File: src/rtl/hex_scan_display_pkg.sv
// Shared types and constants for the hex scan display: segment table, idle
// patterns and digit-index type.
package hex_scan_display_pkg;

  localparam int NUM_DIGITS = 4;

  typedef logic [1:0] digit_idx_t;

  localparam logic [7:0] SEG_OFF = 8'hFF;
  localparam logic [3:0] AN_OFF  = 4'b1111;

  // Active-low {g,f,e,d,c,b,a} patterns for hex 0..F
  localparam logic [6:0] SEG_TABLE [16] = '{
    7'h40, 7'h79, 7'h24, 7'h30, 7'h19, 7'h12, 7'h02, 7'h78,
    7'h00, 7'h10, 7'h08, 7'h03, 7'h46, 7'h21, 7'h06, 7'h0E
  };

  function automatic logic [3:0] an_sel(digit_idx_t idx);
    return ~(4'b0001 << idx);
  endfunction

endpackage

File: src/rtl/hex_scan_display_if.sv
// Load/display bus between the number datapath and the 7-segment scanner.
interface hex_scan_display_if;
  logic [15:0] data;
  logic        load;
  logic [3:0]  dp_in;
  logic [3:0]  digit_en;
  logic [3:0]  an;
  logic [7:0]  seg;
  logic        frame_done;

  modport master (output data, load, dp_in, digit_en,
                  input  an, seg, frame_done);
  modport slave  (input  data, load, dp_in, digit_en,
                  output an, seg, frame_done);
endinterface

File: src/rtl/hex_scan_display_hex_to_seg.sv
// Combinational hex nibble to active-low 7-segment pattern.
module hex_to_seg
  import hex_scan_display_pkg::*;
(
  input  logic [3:0] hex,
  output logic [6:0] seg
);
  assign seg = SEG_TABLE[hex];
endmodule

File: src/rtl/hex_scan_display.sv
// 4-digit multiplexed hex display with staged loads swapped in on frame edges.
// Optional LEADING_ZERO_BLANK_EN blanks digits above the top nonzero digit.
module hex_scan_display
  import hex_scan_display_pkg::*;
#(
  parameter int DIGIT_CYCLES = 100000,
  parameter int CNT_W        = 17
) (
  input  logic clk,
  input  logic rst,
  hex_scan_display_if.slave bus
);

  localparam logic [CNT_W-1:0] CNT_LAST = CNT_W'(DIGIT_CYCLES - 1);

  logic [CNT_W-1:0] cnt;
  digit_idx_t       idx;
  logic             pending;
  logic [15:0]      stg_data, shd_data;
  logic [3:0]       stg_dp, stg_en, shd_dp, shd_en;
  logic [3:0]       an_q;
  logic [7:0]       seg_q;
  logic             fd_q;

  logic             wrap, boundary;
  logic [NUM_DIGITS-1:0][6:0] pat;
  logic [3:0]       show;
  logic             lit;
  logic [3:0]       an_d;
  logic [7:0]       seg_d;

  assign wrap     = (cnt == CNT_LAST);
  assign boundary = wrap && (idx == 2'd3);

  for (genvar g = 0; g < NUM_DIGITS; g++) begin : g_dec
    hex_to_seg u_dec (.hex(shd_data[4*g +: 4]), .seg(pat[g]));
  end

`ifdef LEADING_ZERO_BLANK_EN
  // A digit survives if it or any digit above it is nonzero; digit0 always does.
  logic [3:0] keep;
  assign keep = {|shd_data[15:12], |shd_data[15:8], |shd_data[15:4], 1'b1};
  assign show = shd_en & keep;
`else
  assign show = shd_en;
`endif

  always_comb begin
    lit   = show[idx];
    an_d  = AN_OFF;
    seg_d = SEG_OFF;
    if (lit) begin
      an_d  = an_sel(idx);
      seg_d = {~shd_dp[idx], pat[idx]};
    end
  end

  always_ff @(posedge clk) begin
    if (rst) begin
      cnt      <= '0;
      idx      <= '0;
      pending  <= 1'b0;
      stg_data <= '0;
      stg_dp   <= '0;
      stg_en   <= '0;
      shd_data <= '0;
      shd_dp   <= '0;
      shd_en   <= '0;
      an_q     <= AN_OFF;
      seg_q    <= SEG_OFF;
      fd_q     <= 1'b0;
    end else begin
      cnt <= wrap ? '0 : cnt + 1'b1;
      if (wrap) idx <= idx + 2'd1;

      if (bus.load) begin
        stg_data <= bus.data;
        stg_dp   <= bus.dp_in;
        stg_en   <= bus.digit_en;
        pending  <= 1'b1;
      end

      // Frame edge: a coincident load bypasses staging so it is never lost.
      if (boundary) begin
        pending <= 1'b0;
        if (bus.load) begin
          shd_data <= bus.data;
          shd_dp   <= bus.dp_in;
          shd_en   <= bus.digit_en;
        end else if (pending) begin
          shd_data <= stg_data;
          shd_dp   <= stg_dp;
          shd_en   <= stg_en;
        end
      end

      an_q  <= an_d;
      seg_q <= seg_d;
      fd_q  <= boundary;
    end
  end

  assign bus.an         = an_q;
  assign bus.seg        = seg_q;
  assign bus.frame_done = fd_q;

endmodule

File: src/flat_wrapper.sv
// flat-port wrapper written by rule: the top's interface ports become plain ports
module hex_scan_display_flat import hex_scan_display_pkg::*;
#(
  parameter int DIGIT_CYCLES = 100000,
  parameter int CNT_W        = 17
)
  (clk, rst, bus_data, bus_load, bus_dp_in, bus_digit_en, bus_an, bus_seg, bus_frame_done);
  hex_scan_display_if bus_i ();
  input  logic clk;
  input  logic rst;
  input wire logic [$bits(bus_i.data)-1:0] bus_data;
  input wire logic [$bits(bus_i.load)-1:0] bus_load;
  input wire logic [$bits(bus_i.dp_in)-1:0] bus_dp_in;
  input wire logic [$bits(bus_i.digit_en)-1:0] bus_digit_en;
  output wire logic [$bits(bus_i.an)-1:0] bus_an;
  output wire logic [$bits(bus_i.seg)-1:0] bus_seg;
  output wire logic [$bits(bus_i.frame_done)-1:0] bus_frame_done;
  assign bus_i.data = bus_data;
  assign bus_i.load = bus_load;
  assign bus_i.dp_in = bus_dp_in;
  assign bus_i.digit_en = bus_digit_en;
  assign bus_an = bus_i.an;
  assign bus_seg = bus_i.seg;
  assign bus_frame_done = bus_i.frame_done;
  hex_scan_display #(.DIGIT_CYCLES(DIGIT_CYCLES), .CNT_W(CNT_W)) u_core (.clk(clk), .rst(rst), .bus(bus_i));
endmodule
File: config.mk
export PLATFORM = ihp-sg13g2
export DESIGN_NAME = hex_scan_display_flat
export DESIGN_NICKNAME = d
export VERILOG_FILES = /design/src/rtl/hex_scan_display_pkg.sv /design/src/rtl/hex_scan_display_if.sv /design/src/rtl/hex_scan_display_hex_to_seg.sv /design/src/rtl/hex_scan_display.sv /design/src/flat_wrapper.sv
export SDC_FILE = /design/constraint.sdc
export NUM_CORES = 1
export LEC_CHECK = 0
export ABC_AREA = 1
export BUFFER_PORTS_ARGS = -buffer_cell sg13g2_buf_2
export CORE_MARGIN = 22
export CORE_UTILIZATION = 50
export DETAILED_ROUTE_END_ITERATION = 16
export GPL_TIMING_DRIVEN = 1
export PLACE_DENSITY = 0.71
export RECOVER_POWER = 50
export SETUP_SLACK_MARGIN = 0.05
export SLEW_MARGIN = 20
export SYNTH_ARGS = -nofsm -noshare
export SYNTH_HDL_FRONTEND = slang
export SYNTH_SLANG_ARGS = --single-unit
File: constraint.sdc
create_clock -name clk -period 4.19 [get_ports clk]
set_input_delay 0.838 -clock clk [delete_from_list [all_inputs] [get_ports clk]]
set_output_delay 0.838 -clock clk [all_outputs]
set_load 0.005 [all_outputs]
After elaboration in Yosys (flattened, before gate mapping)
Memory sizes are Yosys's and may differ from the RTL's.
Index checks and enable logic that the tools add are counted.
{ "classes": {"n_addsub": 2, "n_lt_le_gt_ge": 5, "eq_ne": 2, "shifts": 1, "mux": 20, "n_bitwise": 7, "reduce_logical": 6} }
{ "ops": {"columns": ["operator", "n"], "rows": [
  ["$mux 7", 9],
  ["$mux 16", 2],
  ["$ge 5x5->1 const B", 4],
  ["$not 4->5", 4],
  ["$add 17x1->17 const B", 1],
  ["$eq 17x17->1 const B", 1],
  ["$mux 4", 4],
  ["$bmux 7 s2", 1],
  ["$reduce_or 2->1", 3],
  ["$bmux 1 s2", 2],
  ["$not 4->4", 1],
  ["$shl 1x2->4 const A", 1],
  ["$lt 2x3->1 const B", 1],
  ["$add 2x1->2 const B", 1],
  ["$eq 2x2->1 const B", 1],
  ["$mux 1", 2],
  ["$not 1->1", 2],
  ["$reduce_and 2->1", 1],
  ["$reduce_bool 2->1", 1],
  ["$logic_and 1x1->1", 1]
]} }
{ "totals": {"regBits": 81, "romBits": 448, "in_bits": 27, "out_inout_bits": 13, "word_cells": 59, "mem_count": 4} }
{ "memory_table": {"columns": ["memory", "depth", "width", "rd", "rd_ports_with_merged_regs", "write_ports", "line", "source"], "rows": [
  ["(no name shown)", 16, 7, 1, 0, 0, "hex_scan_display_hex_to_seg.sv:8", "assign seg = SEG_TABLE[hex];"],
  ["(no name shown)", 16, 7, 1, 0, 0, "hex_scan_display_hex_to_seg.sv:8", null],
  ["(no name shown)", 16, 7, 1, 0, 0, "hex_scan_display_hex_to_seg.sv:8", null],
  ["(no name shown)", 16, 7, 1, 0, 0, "hex_scan_display_hex_to_seg.sv:8", null]
]} }

Logic depth before layout (Yosys ltp)
Gate-level depths: netlist of run 1.
{ "logic_depth": {"depth_word": 6, "depth_mapped": 10, "ltp_nobuf": 9} }

Modules after synthesis
A second synthesis of run 1 with hierarchy kept.
{ "hier_totals": {"hier_cells": 569, "hier_area_um2": 8035.1} }
{ "modules_own_cells": {"columns": ["module", "instances", "cells_per_inst", "area_per_inst_um2", "seq_area_each_um2"], "rows": [
  ["hex_scan_display", 1, 420, 6689.0, 3968.1],
  ["hex_to_seg at u_core.g_dec[0].u_dec", 1, 40, 364.7, 0.0],
  ["hex_to_seg at u_core.g_dec[1].u_dec", 1, 37, 361.0, 0.0],
  ["hex_to_seg at u_core.g_dec[2].u_dec", 1, 37, 337.5, 0.0],
  ["hex_to_seg at u_core.g_dec[3].u_dec", 1, 35, 282.9, 0.0]
]} }

Worst setup path before layout of run 1
Ideal clock, no wire load.
{ "synth_path": {"path_kind": "input to register", "startpoint": "input bus_load", "endpoint": "register u_core.shd_data[3]", "setup_ns": 0.127, "arrival_ns": 1.510, "required_time_ns": 4.063, "setup_slack_ns": 2.553, "cell_stages": 7, "n_path_buf": 3, "cell_sequence": "buf_1 buf_1 buf_1 a21o_1 inv_1 o21ai_1 a21oi_1"} }
{ "synth_between": {"elab_chain_len": 2, "word_cells_on_any_way": 3, "classes_between": "1 x mux; 2 x reduce/logical"} }
{ "synth_rtl": {"columns": ["item", "line", "source"], "rows": [
  ["start: declaration", "flat_wrapper.sv:12", "input wire logic [$bits(bus_i.load)-1:0] bus_load;"],
  ["$reduce_bool 2->1 (no line)", null, null],
  ["$reduce_and 2->1 (no line)", null, null],
  ["end signal: assignment", "hex_scan_display.sv:87", "shd_data <= bus.data;"],
  ["end signal: assignment", "hex_scan_display.sv:91", "shd_data <= stg_data;"],
  ["end: declaration", "hex_scan_display.sv:19", "logic [15:0] stg_data, shd_data;"]
]} }
Several ways; a longest one is shown, not always the timed one.
A chain may end at the register's enable or synchronous reset.

Final worst setup path of run 1
{ "layout_path": {"startpoint": "register u_core.cnt[0]", "endpoint": "register u_core.shd_data[15]"} }
{ "layout_between": {"elab_chain_len": 3} }
{ "layout_rtl": {"columns": ["item", "line", "source"], "rows": [
  ["start: declaration", "hex_scan_display.sv:16", "logic [CNT_W-1:0] cnt;"],
  ["start signal: assignment", "hex_scan_display.sv:73", "cnt <= wrap ? '0 : cnt + 1'b1;"],
  ["$eq 17x17->1", "hex_scan_display.sv:32", "assign wrap = (cnt == CNT_LAST);"],
  ["$logic_and 1x1->1", "hex_scan_display.sv:33", "assign boundary = wrap && (idx == 2'd3);"],
  ["$reduce_and 2->1 (no line)", null, null]
]} }
Every way passes these cells.

==> impl_results.md, run 1 <==
* Status: finished, violations left
* Failing checks: fanout limit
* Crit path kind: reg -> reg
* Core ar. at 0.01498 mm2
* Final WS setup at 2.268 ns
* Max-slew headroom at 0.8186
* Most frequent cells in the layout: inv_1 (124), nor2_1 (91), dfrbpq_1 (81), tiehi (81), o21ai_1 (49)
* Mapped Avg Cell Area at 14.20 um2
* Most frequent CP cell: buf_1
* Area growth syn-to-layout at 17.54%
* Final setup viols at 0
* Row Count at 32
* Required @ worst endpoint at 4.40 ns
* Yosys top cell area share at 0.5156
* Gpl congestion at 0.5063
* CTS max path bufs at 2
* Routed len/inst at 18.00 um
* Total die area at 0.02825 mm2
* Lkg Pwr at 391.5 nW
* TritonCTS clock tree: done
* Primary FF master, synth: dfrbpq_1
* Worst Path Max Fanout at 8
* PD cells at 178.9 mW/mm2
* RSZ-0062 raised after global routing: false
* Filler cell count at 884
* Final clock skew at 0.003108 ns
* Final min period at 1.922 ns
* Detailed Route WL at 12,450 um
* Port Buffers at 39
* Pre-antenna DRT Iters at 4
* Worst-Margin Slew at 0.4549 ns
* Vias in the first global route at 3,753
* Setup TNS at 0 ns
* Tcrit/Tclk final at 0.4586
* CP cell instances: nand2_1, nor3_1, inv_1, nor4_1, nand2_1, nor2_1, nand2b_1, buf_1, buf_1, buf_1, o21ai_1, a21oi_1
* Max-fanout violation count at 1
* Antenna Nets Post-Route at 0
* CP Capture Type: register
* Slowest stage delay, CP at 0.26 ns
* I/O pin total at 40
* First-pass GRT wire length at 20,760 um
* Critical-path top delay cell: nor3_1
* Critical Path Source Type: register
* Vias per inst at 5.204
* CTS resizes at 0
* Max-slew violations at 0
* # diodes at 0
* Total track usage at 0.06264
* Post-Place Worst Slack at 2.253 ns
* Share of cells above drive strength 1 at 0.06503
* Yosys reg bits at 81
* Family with the most delay on the worst path: simple AND/OR/NAND/NOR gates
* Hold WC Path Type: reg -> reg
* Post-synth top area cell: dfrbpq_1
* Synth area leaders: dfrbpq_1 (52%), nor2_1 (8.6%), inv_1 (7.7%)
* Post-route DRC at 0
* Worst skew pair latency at 0.33 ns
* Post-Synthesis Cell Area at 0.007697 mm2
* Die H at 168.1 um
* Max Clock Freq at 520.4 MHz
* Largest net degree at the start of global routing at 17
* Reg clk slew, reported paths at 0.03 ns
* Initial detailed-routing violation count at 144
* Area occupied by multi-input gates at 0.002901 mm2
* Most common cell after layout, fill and taps aside: inv_1
* Well Taps at 0
* FF/Latch Area at 0.003968 mm2
* Initial antenna violation count at 0
* Final HPWL DP at 10,020 um
* Vias at 3,601
* # hold bufs at CTS at 0
* Starting Density at 0.5138
* Max-Cap Viols at 0
* WP data arrival at 2.13 ns
* Total congestion overflow at 0
* H-tree Lvls at 4
* Sequential-to-total area share from yosys stat at 0.5156
* Final Hold Vio Count at 0
* Post-CTS setup buffers at 0
* Buf/Inv on CP at 4
* Die width at 168.1 um
* VDD IR max at 2.397 mV
* Number of CTS-inserted buffers at 17
* Number of library cell types mapped by synthesis at 25
* Layout Nets at 706
* # clock sinks at 81
* Cells after Synth at 542
* YS warnings at 1
* Clk root buf: buf_4
routing by layer:
metal	GRT usage	vias up	wire length, um
Metal1	-	1993	-
Metal2	0.1524	1545	6206
Metal3	0.1036	63	5833
Metal4	0	0	415
Metal5	0	-	0
cell type report:
class                      count  area share
multi-input combinational    323      0.3207
tie                           81     0.06498
inverter                     109     0.06558
clock inverter                15    0.009025
clock buffer                  17     0.04332
timing repair buffer          66     0.05776
sequential                    81      0.4386
where the power goes:
part / internal, W / switching, W / total, W
registers: 0.00105 / 0.00000316 / 0.00105
clock network: 0.000298 / 0.000206 / 0.000505
logic: 0.0000233 / 0.0000392 / 0.0000625
path summary, 6_finish.rpt:
| kind | endpoint | cells past startpoint | startpoint | slack (ns) |
|---|---|---|---|---|
| min | u_core.cnt[0]$_SDFF_PP0_ | 1 | u_core.cnt[0]$_SDFF_PP0_ | 0.29 |
| max reg2reg | u_core.shd_data[15]$_SDFFE_PP0P_ | 12 | u_core.cnt[0]$_SDFF_PP0_ | 2.27 |
| min reg2reg | u_core.cnt[0]$_SDFF_PP0_ | 1 | u_core.cnt[0]$_SDFF_PP0_ | 0.29 |
| max | u_core.shd_data[15]$_SDFFE_PP0P_ | 12 | u_core.cnt[0]$_SDFF_PP0_ | 2.27 |
logic make-up after synthesis:
family | after synthesis | synth area share
compound gates | 124 | 0.1629
xor+xnor | 3 | 0.005658
buf+inv | 137 | 0.1042
flops | 81 | 0.5156
other cells | 1 | 0.0009430
simple gates | 196 | 0.2108
cell usage after synthesis (2+ instances only):
cell type	n
dfrbpq_1	81
o21ai_1	49
nand4_1	7
a22oi_1	10
nand3b_1	7
nor2b_1	3
inv_1	109
buf_2	3
a21o_1	26
nand3_1	19
nor2_1	91
nor3_1	19
a21oi_1	36
nor4_1	3
nor3_2	3
nand2_2	2
a221oi_1	3
xnor2_1	3
nand2_1	38
buf_1	25
through the flow:
stage               hold slack (ns)  instance area (um2)  utilization  power, W  cells
finish                       0.2860                 9047       0.6039  0.001618    692
global route                 0.2944                 9047       0.6039  0.001670    692
CTS                          0.2919                 9092       0.6070  0.001632    692
detailed placement           0.2818                 8618       0.5753  0.001124    660
global placement             0.2709                 8618       0.5753  0.001122    660
floorplan                    0.2579                 8277            -  0.001104    622
flip-flops by register name (all words and copies together), names as in the netlist:
register and cells:
u_core.cnt 17, u_core.pending 1, u_core.stg_dp 4, u_core.shd_dp 4, u_core.bus.an 4, u_core.stg_data 16
u_core.shd_en 4, u_core.idx 2, u_core.bus.seg 8, u_core.bus.frame_done 1, u_core.shd_data 16, u_core.stg_en 4
Note: power is estimated with default switching activity, not from simulation.
==> run 2, diff against run 1 <==
--- a/config.mk
+++ b/config.mk
@@ -5,13 +5,13 @@
 export SDC_FILE = /design/constraint.sdc
 export NUM_CORES = 1
 export LEC_CHECK = 0
-export ABC_AREA = 1
+export ABC_AREA = 0
 export BUFFER_PORTS_ARGS = -buffer_cell sg13g2_buf_2
 export CORE_MARGIN = 22
 export CORE_UTILIZATION = 50
 export DETAILED_ROUTE_END_ITERATION = 16
 export GPL_TIMING_DRIVEN = 1
-export PLACE_DENSITY = 0.71
+export PLACE_DENSITY = 0.7
 export RECOVER_POWER = 50
 export SETUP_SLACK_MARGIN = 0.05
 export SLEW_MARGIN = 20
==> constraint.sdc (replaced) <==
create_clock -name clk -period 1.9 [get_ports clk]
set_input_delay 0.38 -clock clk [delete_from_list [all_inputs] [get_ports clk]]
set_output_delay 0.38 -clock clk [all_outputs]
set_load 0.005 [all_outputs]
==> impl_results.md, run 2 <==
* Max-slew violations at 0
* Critical Path Source Type: register
* Total die area at 0.02920 mm2
* # hold bufs at CTS at 0
* Clk root buf: buf_4
* WP data arrival at 1.69 ns
* Final min period at 1.468 ns
* Most frequent cells in the layout: dfrbpq_1 (81), tiehi (81), buf_1 (50)
* Final setup viols at 0
* Mapped Avg Cell Area at 16.43 um2
* Final HPWL DP at 10,180 um
* Port Buffers at 39
* Reg clk slew, reported paths at 0.03 ns
* Share of cells above drive strength 1 at 0.07188
* Detailed Route WL at 13,020 um
* Mux share of post-synthesis cell area at 0.07282
* Lkg Pwr at 442.0 nW
* Final clock skew at 0.002609 ns
* Antenna Nets Post-Route at 0
* Worst r2r src: u_core.cnt[0]$_SDFF_PP0_
* Setup TNS at 0 ns
* RSZ-0062 raised after global routing: false
* Hold WC Path Type: in -> reg
* H-tree Lvls at 4
* Failing checks: fanout limit
* Die width at 170.9 um
* Post-synth top area cell: dfrbpq_1
* Gr busiest metal: Metal2
* CP Capture Type: register
* First-pass GRT wire length at 21,790 um
* Vias in the first global route at 3,599
* Max Clock Freq at 681.0 MHz
* Initial antenna violation count at 0
* Yosys reg bits at 81
* Crit path kind: reg -> reg
* Hold path endpoint: u_core.stg_data[4]$_SDFFE_PP0P_
* Reg2reg setup slack at 0.43 ns
* Initial detailed-routing violation count at 174
* Sequential-to-total area share from yosys stat at 0.4930
* Worst skew pair latency at 0.34 ns
* Combinational family with the most area after synthesis: simple AND/OR/NAND/NOR gates
* YS warnings at 1
* VDD IR max at 5.849 mV
* Post-synthesis compound-gate area fraction at 0.1037
* Die H at 170.9 um
* Largest net degree at the start of global routing at 17
* Pre-antenna DRT Iters at 6
* Core ar. at 0.01581 mm2
* Post-Layout Cell Count at 640
* Min-delay src: bus_data[4]
* Routed len/inst at 20.35 um
* Post-CTS setup buffers at 0
* Total track usage at 0.06535
* Top cells by count, synth: dfrbpq_1 (81), a21oi_1 (49), nand2_1 (49)
* Post-Synthesis Cell Area at 0.008049 mm2
* Primary FF master, synth: dfrbpq_1
* GR Layer Usage Metal2 at 0.1768
* Row Count at 33
* Largest registers: u_core.cnt x17, u_core.shd_data x16, u_core.stg_data x16
* Placed cell count at 608
* Required @ worst endpoint at 2.12 ns
* Total congestion overflow at 0
* CTS max path bufs at 2
* Layout Nets at 654
* RR Endpoint: u_core.shd_data[3]$_SDFFE_PP0P_
* Number of CTS-inserted buffers at 17
* Post-synthesis simple-gate area fraction at 0.2358
* Tcrit/Tclk final at 0.7729
* Status: finished, violations left
* Worst-Margin Slew at 0.4255 ns
* Vias at 3,554
* Vias per inst at 5.553
* Hold depth at 3
* Final Hold Vio Count at 0
* Starting Density at 0.5092
* Max-slew headroom at 0.8303
* Yosys top cell area share at 0.4930
* Gpl congestion at 0.4830
* # diodes at 0
* PD cells at 380.4 mW/mm2
* I/O pin total at 40
* Cells after Synth at 490
* GR Layer Usage Metal4 at 0.0009428
* Routing usage on Metal3 at 0.09383
* Biggest register: u_core.cnt
* Max-fanout violation count at 1
* Most frequent cell after synthesis: dfrbpq_1
* Post-route DRC at 0
* Max-Cap Viols at 0
* Post-synthesis xor/xnor area fraction at 0.03427
* Largest register FFs at 17
* Area growth syn-to-layout at 15.64%
* R2R depth at 5
* CTS resizes at 0
* TritonCTS clock tree: done
* Synth area leaders: dfrbpq_1 (49%), mux2_1 (5.9%), a21oi_1 (5.5%)
* Number of library cell types mapped by synthesis at 32
* # clock sinks at 81
* Well Taps at 0
* Worst Path Max Fanout at 8
## run 2: cell count changes after synthesis, moves of 12 or more
cell | previous run | this run
a21o_1 | 26 | 2
mux2_1 | 0 | 26
nor2_1 | 91 | 46
inv_1 | 109 | 11
nand2b_1 | 1 | 36
nor3_1 | 19 | 7
a21oi_1 | 36 | 49
o21ai_1 | 49 | 27
xor2_1 | 0 | 12
nor2b_1 | 3 | 29
## run 2: stage by stage
step | utilization | hold WS (ns) | worst slack [ns] | power (W) | area, um2
2_1_floorplan | - | 0.2874 | 0.7790 | 0.002404 | 8629
3_3_place_gp | 0.5606 | 0.3075 | 0.4399 | 0.002434 | 8862
3_5_place_dp | 0.5606 | 0.3083 | 0.4392 | 0.002436 | 8862
4_1_cts | 0.5906 | 0.2273 | 0.3964 | 0.003568 | 9335
5_1_grt | 0.5888 | 0.2163 | 0.3306 | 0.003650 | 9308
6_report | 0.5888 | 0.2418 | 0.4316 | 0.003541 | 9308
## run 2: power breakdown
part | switching (W) | internal [W]
clock network | 0.000468 | 0.000659
logic | 0.0000621 | 0.0000382
registers | 0.00000889 | 0.00230
total | 0.000539 | 0.00300
## run 2: worst max-delay path by stage
stage | from | endpoint | slack, ns | cells after the start
after floorplan | u_core.cnt[0]$_SDFF_PP0_ | u_core.shd_data[12]$_SDFFE_PP0P_ | 0.78 | 7
after global placement | bus_load | u_core.shd_data[5]$_SDFFE_PP0P_ | 0.44 | 6
after detailed placement | u_core.cnt[1]$_SDFF_PP0_ | u_core.shd_data[3]$_SDFFE_PP0P_ | 0.44 | 5
after CTS | u_core.cnt[1]$_SDFF_PP0_ | u_core.shd_en[0]$_SDFFE_PP0P_ | 0.40 | 5
after global routing | u_core.cnt[1]$_SDFF_PP0_ | u_core.shd_en[3]$_SDFFE_PP0P_ | 0.33 | 5
final | u_core.cnt[0]$_SDFF_PP0_ | u_core.shd_data[3]$_SDFFE_PP0P_ | 0.43 | 5
## run 2: worst max-delay path, cell delays in order, from the launching register on
cell,delay [ns]
dfrbpq_1,0.24
and4_1,0.19
and4_1,0.19
nand4_1,0.37
buf_4,0.21
mux2_1,0.14
## run 2: routing by layer
layer | wire length [um] | up-vias
Metal1 | - | 1924
Metal2 | 7266 | 1546
Metal3 | 5203 | 81
Metal4 | 527 | 3
Metal5 | 24 | -
## run 2: cells by family (layout without fill, tap and decap cells)
family                    count (synthesis)  after routing
buffers and inverters                    50            120
other                                     1             81
muxes                                    29             29
DFF                                      81             81
and+or+nand+nor                         222            222
AOI/OAI and AO/OA                        88             88
xor gates and xnor gates                 19             19
## run 2: layout make-up
cell class	count	area, um2
Fill cell	861	6499
Sequential cell	81	3968
Multi-Input combinational cell	358	3594
Timing Repair Buffer	77	624.2
Tie cell	81	587.9
Clock buffer	17	391.9
Clock inverter	15	81.65
Inverter	11	59.88
